--- config.mk ---
export PLATFORM = ihp-sg13g2
export DESIGN_NAME = pwm_generator
export DESIGN_NICKNAME = d
export VERILOG_FILES = /design/src/rtl/pwm_generator.sv
export SDC_FILE = /design/constraint.sdc
export NUM_CORES = 1
export LEC_CHECK = 0
export BUFFER_PORTS_ARGS = -buffer_cell sg13g2_buf_2
export CORE_ASPECT_RATIO = 0.75
export CORE_UTILIZATION = 60
export CTS_CLUSTER_DIAMETER = 150
export DETAILED_ROUTE_END_ITERATION = 12
export GPL_TIMING_DRIVEN = 0
export PLACE_DENSITY = 0.83
export REMOVE_ABC_BUFFERS = 1
export SLEW_MARGIN = 0
export SYNTH_ARGS = -nofsm -noshare
export SYNTH_HDL_FRONTEND = slang
export SYNTH_SLANG_ARGS = --single-unit
--- constraint.sdc ---
create_clock -name clk -period 2.65 [get_ports clk]
set_input_delay 0.265 -clock clk [delete_from_list [all_inputs] [get_ports clk]]
set_output_delay 0.265 -clock clk [all_outputs]
set_load 0.005 [all_outputs]
--- src/rtl/pwm_generator.sv ---
// PWM generator: a four-state controller that drives an external timer through restart.
// It produces a registered waveform, per-period pulses and a double-buffered configuration.
module pwm_generator #(
  parameter int WORD_WIDTH = 32
) (
  input  logic                  clk,
  input  logic                  rstn,
  input  logic [WORD_WIDTH-1:0] count,
  output logic                  restart,
  input  logic                  cfg_valid,
  output logic                  cfg_ready,
  input  logic [WORD_WIDTH-1:0] cfg_period,
  input  logic [WORD_WIDTH-1:0] cfg_duty,
  input  logic [WORD_WIDTH-1:0] cfg_num,
  input  logic                  start,
  input  logic                  stop,
  output logic                  pwm_out,
  output logic                  period_done,
  output logic                  busy,
  output logic [WORD_WIDTH-1:0] period_cnt
);

  typedef enum logic [1:0] {
    S_IDLE,
    S_ARM,
    S_RUN,
    S_DRAIN
  } state_e;

  localparam logic [WORD_WIDTH-1:0] ONES = '1;
  localparam logic [WORD_WIDTH-1:0] ONE  = WORD_WIDTH'(1);
  localparam logic [WORD_WIDTH-1:0] TWO  = WORD_WIDTH'(2);

  state_e                state_q, state_d;
  logic [WORD_WIDTH-1:0] period_act_q, period_act_d;
  logic [WORD_WIDTH-1:0] duty_act_q, duty_act_d;
  logic [WORD_WIDTH-1:0] num_act_q, num_act_d;
  logic [WORD_WIDTH-1:0] period_sh_q, period_sh_d;
  logic [WORD_WIDTH-1:0] duty_sh_q, duty_sh_d;
  logic [WORD_WIDTH-1:0] num_sh_q, num_sh_d;
  logic                  shadow_pending_q, shadow_pending_d;
  logic                  cfg_loaded_q, cfg_loaded_d;
  logic                  pwm_out_q, pwm_out_d;
  logic                  period_done_q, period_done_d;
  logic [WORD_WIDTH-1:0] period_cnt_q, period_cnt_d;

  logic                  active;
  logic                  boundary;
  logic                  terminate;
  logic                  cfg_fire;
  logic [WORD_WIDTH-1:0] cfg_period_clamped;

  always_comb begin
    active    = (state_q == S_RUN) || (state_q == S_DRAIN);
    boundary  = active && (count == period_act_q - ONE);
    terminate = (num_act_q != '0) && (period_cnt_q + ONE == num_act_q);
    restart   = !rstn || !active || boundary;
    cfg_ready = !rstn || (state_q == S_IDLE) || !shadow_pending_q;
    busy      = rstn && (state_q != S_IDLE);
    cfg_fire  = cfg_valid && cfg_ready;
    cfg_period_clamped = (cfg_period < TWO) ? TWO : cfg_period;
  end

  always_comb begin
    state_d          = state_q;
    period_act_d     = period_act_q;
    duty_act_d       = duty_act_q;
    num_act_d        = num_act_q;
    period_sh_d      = period_sh_q;
    duty_sh_d        = duty_sh_q;
    num_sh_d         = num_sh_q;
    shadow_pending_d = shadow_pending_q;
    cfg_loaded_d     = cfg_loaded_q;
    period_cnt_d     = period_cnt_q;
    period_done_d    = boundary;
    pwm_out_d        = active && (count < duty_act_q);

    if (boundary) begin
      if (period_cnt_q != ONES) begin
        period_cnt_d = period_cnt_q + ONE;
      end
      if (shadow_pending_q) begin
        period_act_d     = period_sh_q;
        duty_act_d       = duty_sh_q;
        num_act_d        = num_sh_q;
        shadow_pending_d = 1'b0;
      end
    end

    // Idle configs go live at once; busy configs wait for a period boundary.
    if (cfg_fire) begin
      if (state_q == S_IDLE) begin
        period_act_d = cfg_period_clamped;
        duty_act_d   = cfg_duty;
        num_act_d    = cfg_num;
        cfg_loaded_d = 1'b1;
      end else begin
        period_sh_d      = cfg_period_clamped;
        duty_sh_d        = cfg_duty;
        num_sh_d         = cfg_num;
        shadow_pending_d = 1'b1;
      end
    end

    unique case (state_q)
      S_IDLE: begin
        if (start && (cfg_loaded_q || cfg_fire)) begin
          state_d      = S_ARM;
          period_cnt_d = '0;
        end
      end
      S_ARM: begin
        state_d = stop ? S_IDLE : S_RUN;
      end
      S_RUN: begin
        if (boundary && terminate) begin
          state_d = S_IDLE;
        end else if (stop) begin
          state_d = S_DRAIN;
        end
      end
      S_DRAIN: begin
        if (boundary) begin
          state_d = S_IDLE;
        end
      end
    endcase
  end

  always_ff @(posedge clk) begin
    if (!rstn) begin
      state_q          <= S_IDLE;
      period_act_q     <= '0;
      duty_act_q       <= '0;
      num_act_q        <= '0;
      period_sh_q      <= '0;
      duty_sh_q        <= '0;
      num_sh_q         <= '0;
      shadow_pending_q <= 1'b0;
      cfg_loaded_q     <= 1'b0;
      pwm_out_q        <= 1'b0;
      period_done_q    <= 1'b0;
      period_cnt_q     <= '0;
    end else begin
      state_q          <= state_d;
      period_act_q     <= period_act_d;
      duty_act_q       <= duty_act_d;
      num_act_q        <= num_act_d;
      period_sh_q      <= period_sh_d;
      duty_sh_q        <= duty_sh_d;
      num_sh_q         <= num_sh_d;
      shadow_pending_q <= shadow_pending_d;
      cfg_loaded_q     <= cfg_loaded_d;
      pwm_out_q        <= pwm_out_d;
      period_done_q    <= period_done_d;
      period_cnt_q     <= period_cnt_d;
    end
  end

  assign pwm_out     = pwm_out_q;
  assign period_done = period_done_q;
  assign period_cnt  = period_cnt_q;

endmodule

-- Yosys cells after proc, flatten, opt, wreduce, memory -nomap -nowiden
Index checks and enable logic that the tools add are counted.
- bitwise logic cells: 1
- magnitude comparators: 2
- eq/ne operators: 9
- multiplexer cells: 26
- reductions and logical operators: 22
- $add $sub $neg: 2
- operators by type and width (kind ; count):
    $mux 32 ; 17
    $eq 32x32->1 ; 2
    $add 32x1->32 const B ; 1
    $lt 32x2->1 const B ; 1
    $lt 32x32->1 ; 1
    $ne 32x32->1 const B ; 1
    $reduce_bool 32->1 ; 1
    $sub 32x1->32 const B ; 1
    $mux 2 ; 5
    $pmux 2 s4 ; 1
    $logic_and 1x1->1 ; 7
    $logic_or 1x1->1 ; 6
    $eq 2x2->1 const B ; 2
    $reduce_and 2->1 ; 2
    $logic_not 1->1 ; 3
    $mux 1 ; 3
    $ne 3x2->1 const B ; 1
    $reduce_and 3->1 ; 1
    $eq 2x1->1 const B ; 1
    $logic_not 2->1 ; 1
    $ne 2x1->1 const B ; 1
    $ne 2x2->1 const B ; 1
    $reduce_bool 2->1 ; 1
    $not 1->1 ; 1
- word-level logic and storage cells: 74
- flip-flop bits (word level): 230
- output and inout port bits: 37

-- Depth between registers and ports, before layout
Gate-level depths: netlist (run 1).
- word-level depth: 8
- gate-level depth with buffers: 14
- depth with buffers taken out: 9

-- Worst setup path after synthesis (run 1)
No wires, ideal clock.
- path type: reg2reg
- start: register period_act_q[0]
- end: register period_act_q[10]
- data arrival time: 1.826 ns
- clock period less this slack: 1.954 ns
- stages on the path, launching flop included: 15
- slack: 0.696 ns
- buffers on the path: 5
- cell sequence: dfrbpq_1 > buf_8 > nor3_2 > nand4_1 > buf_4 > or4_1 > and3_1 > or4_1 > or3_1 > nor4_2 > buf_8 > buf_16 > buf_16 > a22oi_1 > a21oi_2
- word-level cells in the longest chain between the ends: 6
- ends and longest elaborated chain (element ; line ; text):
    start, declared ; 35 ; logic [WORD_WIDTH-1:0] period_act_q, period_act_d;
    start signal, assigned ; 146 ; period_act_q <= period_act_d;
    $sub 32x1->32 * ; 55 ; boundary = active && (count == period_act_q - ONE);
    $eq 32x32->1 * ; 55 ;
    $logic_and 1x1->1 * ; 55 ;
    $mux 32 * ; 78 ; if (boundary) begin
    $mux 32 ; 92 ; if (state_q == S_IDLE) begin
    $mux 32 * ; 91 ; if (cfg_fire) begin
Mark *: on every way between the ends. The rest lies on a longest branch, timed or not.
A chain may end at the register's enable or synchronous reset.

-- Final worst setup path (run 1)
- start: register period_act_q[7]
- end: register num_act_q[27]
- word-level cells in the longest chain between the ends: 6
- ends and longest elaborated chain (element ; line ; text):
    $sub 32x1->32 * ; 55 ;
    $eq 32x32->1 * ; 55 ;
    $logic_and 1x1->1 * ; 55 ;
    $mux 32 * ; 78 ;
    $mux 32 ; 92 ;
    $mux 32 * ; 91 ;
    end signal, assigned ; 148 ; num_act_q <= num_act_d;
    end, declared ; 37 ; logic [WORD_WIDTH-1:0] num_act_q, num_act_d;
Marked as above.

==> run metrics, run 1 <==
Metal2 usage=about 33%; Avg WL per Cell=29.19 µm; initial antenna violation count=0; Worst Skew=0.01551 ns; largest cells by area after synthesis=dfrbpq_1, a21oi_1, nand3_1; ANT nets after route=0; Core Region=a little over 40,000 µm²; ANT cells=0; final hold viol count=0; max-fanout violation count=0; Main synth FF type=dfrbpq_1; Final setup viols=0; Final Core Density=~73%; tap cells=0; htree depth=3; Crit Path Max Fanout=8; status=complete, no violations; placed standard-cell area=between 20,000 and 30,000 µm²; synthesized area=25,390 µm²; fmax=392.7 MHz; HP Start=cfg_duty[2]; Critical Path AT=2.70 ns; final cell count without fillers=2,118; clk root buf=buf_8; share of cells above drive strength 1=approximately 15%; WP data required=approximately 2.8 ns; area leader, netlist=dfrbpq_1; fin crit period=2.547 ns; pin count of the biggest net entering global routing=9; power per cell area=328.6 nW/µm²; setup ws final=0.1033 ns; GRT Total Usage=13.55%; FF-to-FF Start=period_act_q[7]$_SDFF_PN0_; Post-Syn Instances=1,643; CP startpoint kind=flop; first-pass GRT wire length=93,590 µm; VDD IR max=0.004980 V; clock latency on the worst-skew pair=around 0.3 ns; P_leak=858.9 nW; Metal4 Track Usage GR=0.9897%; post-synthesis cell type count=34; Slew Viols, Final=0; RD Place Congestion=0.5155; Slew HR=82.17%; worst min path class=primary input to flop; num ports=170; Sink Count=230; pre-CTS WS=-0.5717 ns; initial drt markers=approximately 900; DPL Wire Length=48,170 µm; Mapped Avg Cell Area=15.45 µm²; Metal3 GRT Util=21.68%; crit path launch=period_act_q[7]$_SDFF_PN0_; Slew @ Worst Pin=0.4471 ns; CTS tree=built; Post-Layout Inst Area=30,230 µm²; WL final=between 60,000 and 70,000 µm; CP Capture Type=flop; Comb power frac=15.7%; flops & latches, synth=230; GR peak layer=Metal2; share of total power in the clock network=between 30% and 40%; top-area cell type share of the netlist area=between 40 and 50%; Max Cap Viol=0; routed vias=~14,000; die area=58,100 µm²; final setup TNS=0 ns; CTS Buf Count=38; chip width=272.5 µm; Synth-to-Final Area Change=19.04%; Nets=about 2,200; Tcrit/Tclk final=96.10%; Die H=213.2 µm; Buffers on Ports=169; vias in the first global route=13,550; register area share after synthesis=44.38%; Starting Density=between 60% and 70%; Seq pwr share=53.4%; Synthesis Warnings=1; RSZ-0062 raised after global routing=true; grt ovf=0; switching power=approximately 2.2 mW; Residual DRC=0; Clock Path Buffers=3; type of the worst setup path=flop to flop; 1st-pass router iterations=5; switching share of power=a little over a fifth; DP Cell Count=slightly above 2,000; hold_buf cts=0; row cnt=between 40 and 50; DR vias/cell=6.507; Clock Pin Slew Worst Setup and Hold Paths=approximately 0.03 ns; P_int=between 7 and 8 mW
## metrics by stage
stage,hold slack (ns),total power [mW]
after floorplan,0.2822,6.545
after global placement,0.2921,7.162
after detailed placement,0.2954,6.760
after CTS,0.1200,9.865
after global routing,0.1144,10.22
final,0.1446,9.932
## timing repair
action,CTS,global route
gates resized for setup,12,35
hold endpoints to repair,0,0
pin swaps,12,9
setup buffers,18,11
setup endpoints to repair,111,87
## cells in the mapped netlist, types with 5 or more instances
master and number:
a21oi_2 39, nor4_1 37, buf_2 20, buf_1 96, inv_1 72, nor2b_1 26, a221oi_1 30, nand3b_1 12
nor3_1 42, or3_1 12, and4_1 16, nand4_1 33, nor4_2 9, mux2_1 16, dfrbpq_1 230, nand2b_1 133
buf_4 16, buf_16 5, a21oi_1 185, a22oi_1 106, xor2_1 25, nand3_1 143, or4_1 14, and3_1 10
nand2_1 142, buf_8 14, o21ai_1 41, a21o_1 7, nor2_1 44, xnor2_1 30, and2_1 17, nor3_2 6
or2_1 14
## sequential cells by signal (all words and copies together), names as in the netlist
name,count
period_act_q,32
num_act_q,32
period_done,1
pwm_out,1
period_cnt,32
duty_act_q,32
state_q,2
period_sh_q,32
duty_sh_q,32
num_sh_q,32
shadow_pending_q,1
cfg_loaded_q,1
## final timing paths
check,to,slack (ns),cells after the start
max,num_act_q[27]$_SDFF_PN0_,0.10,14
min,duty_sh_q[2]$_SDFFE_PN0P_,0.14,3
max reg2reg,num_act_q[27]$_SDFF_PN0_,0.10,14
min reg2reg,period_sh_q[3]$_SDFFE_PN0P_,0.30,2
## kinds of logic (layout without fill, tap and decap cells)
| family | count (synthesis) | in the layout | share of synthesized area [%] |
|---|---|---|---|
| and+or+nand+nor | 710 | 710 | 26.29 |
| AOI/OAI and AO/OA | 408 | 408 | 16.90 |
| DFF | 230 | 230 | 44.38 |
| buffers and inverters | 223 | 469 | 8.111 |
| xor gates and xnor gates | 55 | 55 | 3.144 |
| muxes | 16 | 16 | 1.143 |
| other | 1 | 230 | 0.02859 |
## cell type report
cell class / count / area (µm²)
fill: 1877 / 11000
clock buffer: 41 / 1664
multi-input combinational: 1189 / 12190
clock inverter: 1 / 7.258
inverter: 72 / 391.9
sequential: 230 / 11270
tie: 230 / 1669
timing repair buffer: 355 / 3041
## power by group through the flow
stage | registers, mW | clock network (mW) | logic (mW)
2_1_floorplan | 5.27 | 0 | 1.28
3_3_place_gp | 5.32 | 0 | 1.84
3_5_place_dp | 5.33 | 0 | 1.43
4_1_cts | 5.29 | 3.08 | 1.49
5_1_grt | 5.32 | 3.21 | 1.69
6_report | 5.30 | 3.07 | 1.56
## layout by cell type, fill, tap and decap left out, types with 32 or more instances in the layout
cell,n
nand3_1,143
nor3_1,38
nor2_1,44
o21ai_1,41
a21oi_2,39
a22oi_1,106
a21oi_1,185
inv_1,72
buf_1,150
nand2b_1,133
buf_16,32
nand4_1,33
nand2_1,142
dfrbpq_1,229
buf_2,193
tiehi,230
## layer usage
metal   share of wire [%]  wire length [µm]  vias up
Metal5               0.17               108        -
Metal4                6.6              4075       22
Metal3                 44             27400      682
Metal2                 49             30240     6347
Metal1                  -                 -     6731
## critical path, stage by stage (launching register included)
cell      delay (ns)
dfrbpq_1        0.23
nor3_2          0.23
nand3_1         0.14
buf_4           0.13
or4_1           0.21
and3_1          0.10
or4_1           0.19
or3_1           0.22
nor4_2          0.17
buf_2           0.13
buf_4           0.12
buf_2           0.16
buf_2           0.17
a22oi_1         0.11
a21oi_1         0.08
No activity file was read; power rests on OpenSTA's default activity.
==> run 2, diff against run 1 <==
Settings changed: CORE_UTILIZATION 60 to 61, CTS_BUF_LIST set to sg13g2_buf_2 sg13g2_buf_4 sg13g2_buf_8, PLACE_DENSITY 0.83 to 0.84.
==> run metrics, run 2 (synthesized netlist as in run 1, its figures left out) <==
status=complete, no violations; Final Core Density=72.03% (-1.3 points); share of cells above drive strength 1=14.43% (-0.44 points); row cnt=46 (unchanged); initial antenna violation count=0 (unchanged); Post-Layout Inst Area=29,460 µm² (-2.6%); GR peak layer=Metal2; grt ovf=0 (unchanged); Slew @ Worst Pin=0.4765 ns (+0.02944 ns); crit-path cells=nor4_2 > nand3b_1 > buf_2 > buf_1 > buf_1 > buf_1 > buf_1 > buf_1 > nand4_1 > and3_1 > or4_1 > or3_1 > nor4_2 > buf_4 > buf_1 > buf_1 > a22oi_1 > a21oi_1; most used cell along the critical path=buf_1; worst min path class=primary input to flop; commonest cells after routing, fill and taps aside=tiehi, dfrbpq_1, buf_2; tap cells=0 (unchanged); power per cell area=302.7 nW/µm² (-7.9%); Metal4 Track Usage GR=0.6535% (-0.34 points); CTS tree=built; Starting Density=62.09% (+0.50 points); CP Capture Type=flop; Critical Path AT=2.70 ns (about the same); Critical-path top delay cell=dfrbpq_1; setup ws final=0.09799 ns (-0.005271 ns); pin count of the biggest net entering global routing=9 (unchanged); hold_ws=0.1626 ns (+0.01798 ns); 1st-pass router iterations=5 (unchanged); placed standard-cell area=28,070 µm² (unchanged); Avg WL per Cell=29.03 µm (-0.56%); CTS Buf Count=38 (unchanged); Metal3 GRT Util=21.74% (+0.062 points); CP startpoint kind=flop; clock latency on the worst-skew pair=0.29 ns (about the same); Crit Path Max Fanout=7 (-1); type of the worst setup path=flop to flop; Tcrit/Tclk final=96.30% (+0.20 points); Clock Path Buffers=3 (unchanged); pre-CTS WS=-0.4529 ns (+0.1188 ns); clk root buf=buf_8; fmax=391.8 MHz (-0.21%); initial drt markers=983 (+11%); chip width=270.6 µm (-0.72%); Worst Skew=0.01684 ns (+0.001333 ns); Filler Cells Inserted=1,952 (+4.0%); max incr delay on CP=0.26 ns (+0.03 ns); commonest non-fill, non-tap cell in the layout=tiehi; P_leak=856.1 nW (-0.32%); WL final=61,540 µm (-0.46%); Die H=211.7 µm (-0.69%); GRT Total Usage=13.69% (+0.14 points); ANT nets after route=0 (unchanged); Residual DRC=0 (unchanged); DP Cell Count=2,048 (unchanged); first-pass GRT wire length=93,300 µm (-0.30%); Clock Pin Slew Worst Setup and Hold Paths=0.03 ns (about the same); WP data required=2.80 ns (about the same); DR vias/cell=6.525 (+0.28%); Nets=2,251 (+0.089%); routed vias=13,830 (+0.37%); Final setup viols=0 (unchanged); Max Cap Viol=0 (unchanged); ANT cells=0 (unchanged); die area=57,280 µm² (-1.4%); Sink Count=230 (unchanged); DPL Wire Length=48,080 µm (-0.18%); RD Place Congestion=0.5193 (+0.74%); num ports=170 (unchanged); Metal2 usage=33.56% (+0.92 points); Slew Viols, Final=0 (unchanged); max-fanout violation count=0 (unchanged); fin crit period=2.552 ns (+0.005271 ns); Buffers on Ports=169 (unchanged); htree depth=3 (unchanged); VDD IR max=0.01091 V (+120%); final hold viol count=0 (unchanged); Synth-to-Final Area Change=16.01%; Slew HR=81.00% (-1.2 points); Core Region=40,900 µm² (-0.81%); vias in the first global route=13,530 (-0.15%); final cell count without fillers=2,120 (+0.094%)
-- run 2: layout make-up --
class                           instances  area, µm²  share of cell area, %
Tie cell                              230       1669                  5.667
Clock buffer                           41      967.1                  3.283
Timing Repair Buffer                  357       3008                  10.21
Sequential cell                       230      11270                  38.26
Inverter                               72      391.9                  1.330
Clock inverter                          1      7.258                0.02464
Multi-Input combinational cell       1189      12140                  41.22
-- run 2: per-stage QoR --
stage	setup TNS (ns)	power, mW
floorplan	-258.55	6.545
CTS	0	8.847
detailed placement	-24.87	6.769
global route	-0.08639	9.212
global placement	-652.22	7.159
finish	0	8.917
-- run 2: repair_timing --
item	4_1_cts	5_1_grt
setup buffers	20	10
hold buffers	0	0
endpoints found under the setup margin	121	100
pin swaps	9	5
resized for setup	5	29
-- run 2: path summary, 6_finish.rpt --
check                                 end  cells after the start                         start  slack [ns]
max reg2reg      num_act_q[13]$_SDFF_PN0_                     18   period_act_q[23]$_SDFF_PN0_         0.1
min reg2reg  period_sh_q[29]$_SDFFE_PN0P_                      2  period_sh_q[29]$_SDFFE_PN0P_        0.31
max              num_act_q[13]$_SDFF_PN0_                     18   period_act_q[23]$_SDFF_PN0_         0.1
min             num_sh_q[11]$_SDFFE_PN0P_                      3                   cfg_num[11]        0.16
-- run 2: power by group --
part / switching, mW / total, mW / internal, mW
Clock: 0.915 / 2.06 / 1.14
Sequential: 0.178 / 5.29 / 5.11
Combinational: 0.915 / 1.57 / 0.654
Total: 2.01 / 8.92 / 6.91
-- run 2: worst max-delay path, delay by kind of cell (launching register included) --
kind | cells | cell delay (ns)
compound gates | 2 | 0.22
simple gates | 7 | 0.93
flops | 1 | 0.26
buf+inv | 9 | 1.01
-- run 2: per-layer routing --
layer	vias to the layer above	routed length, µm	part of all wire [%]
Metal5	-	276	0.45
Metal3	697	26950	44
Metal2	6365	30230	49
Metal4	31	4080	6.6
Metal1	6740	-	-
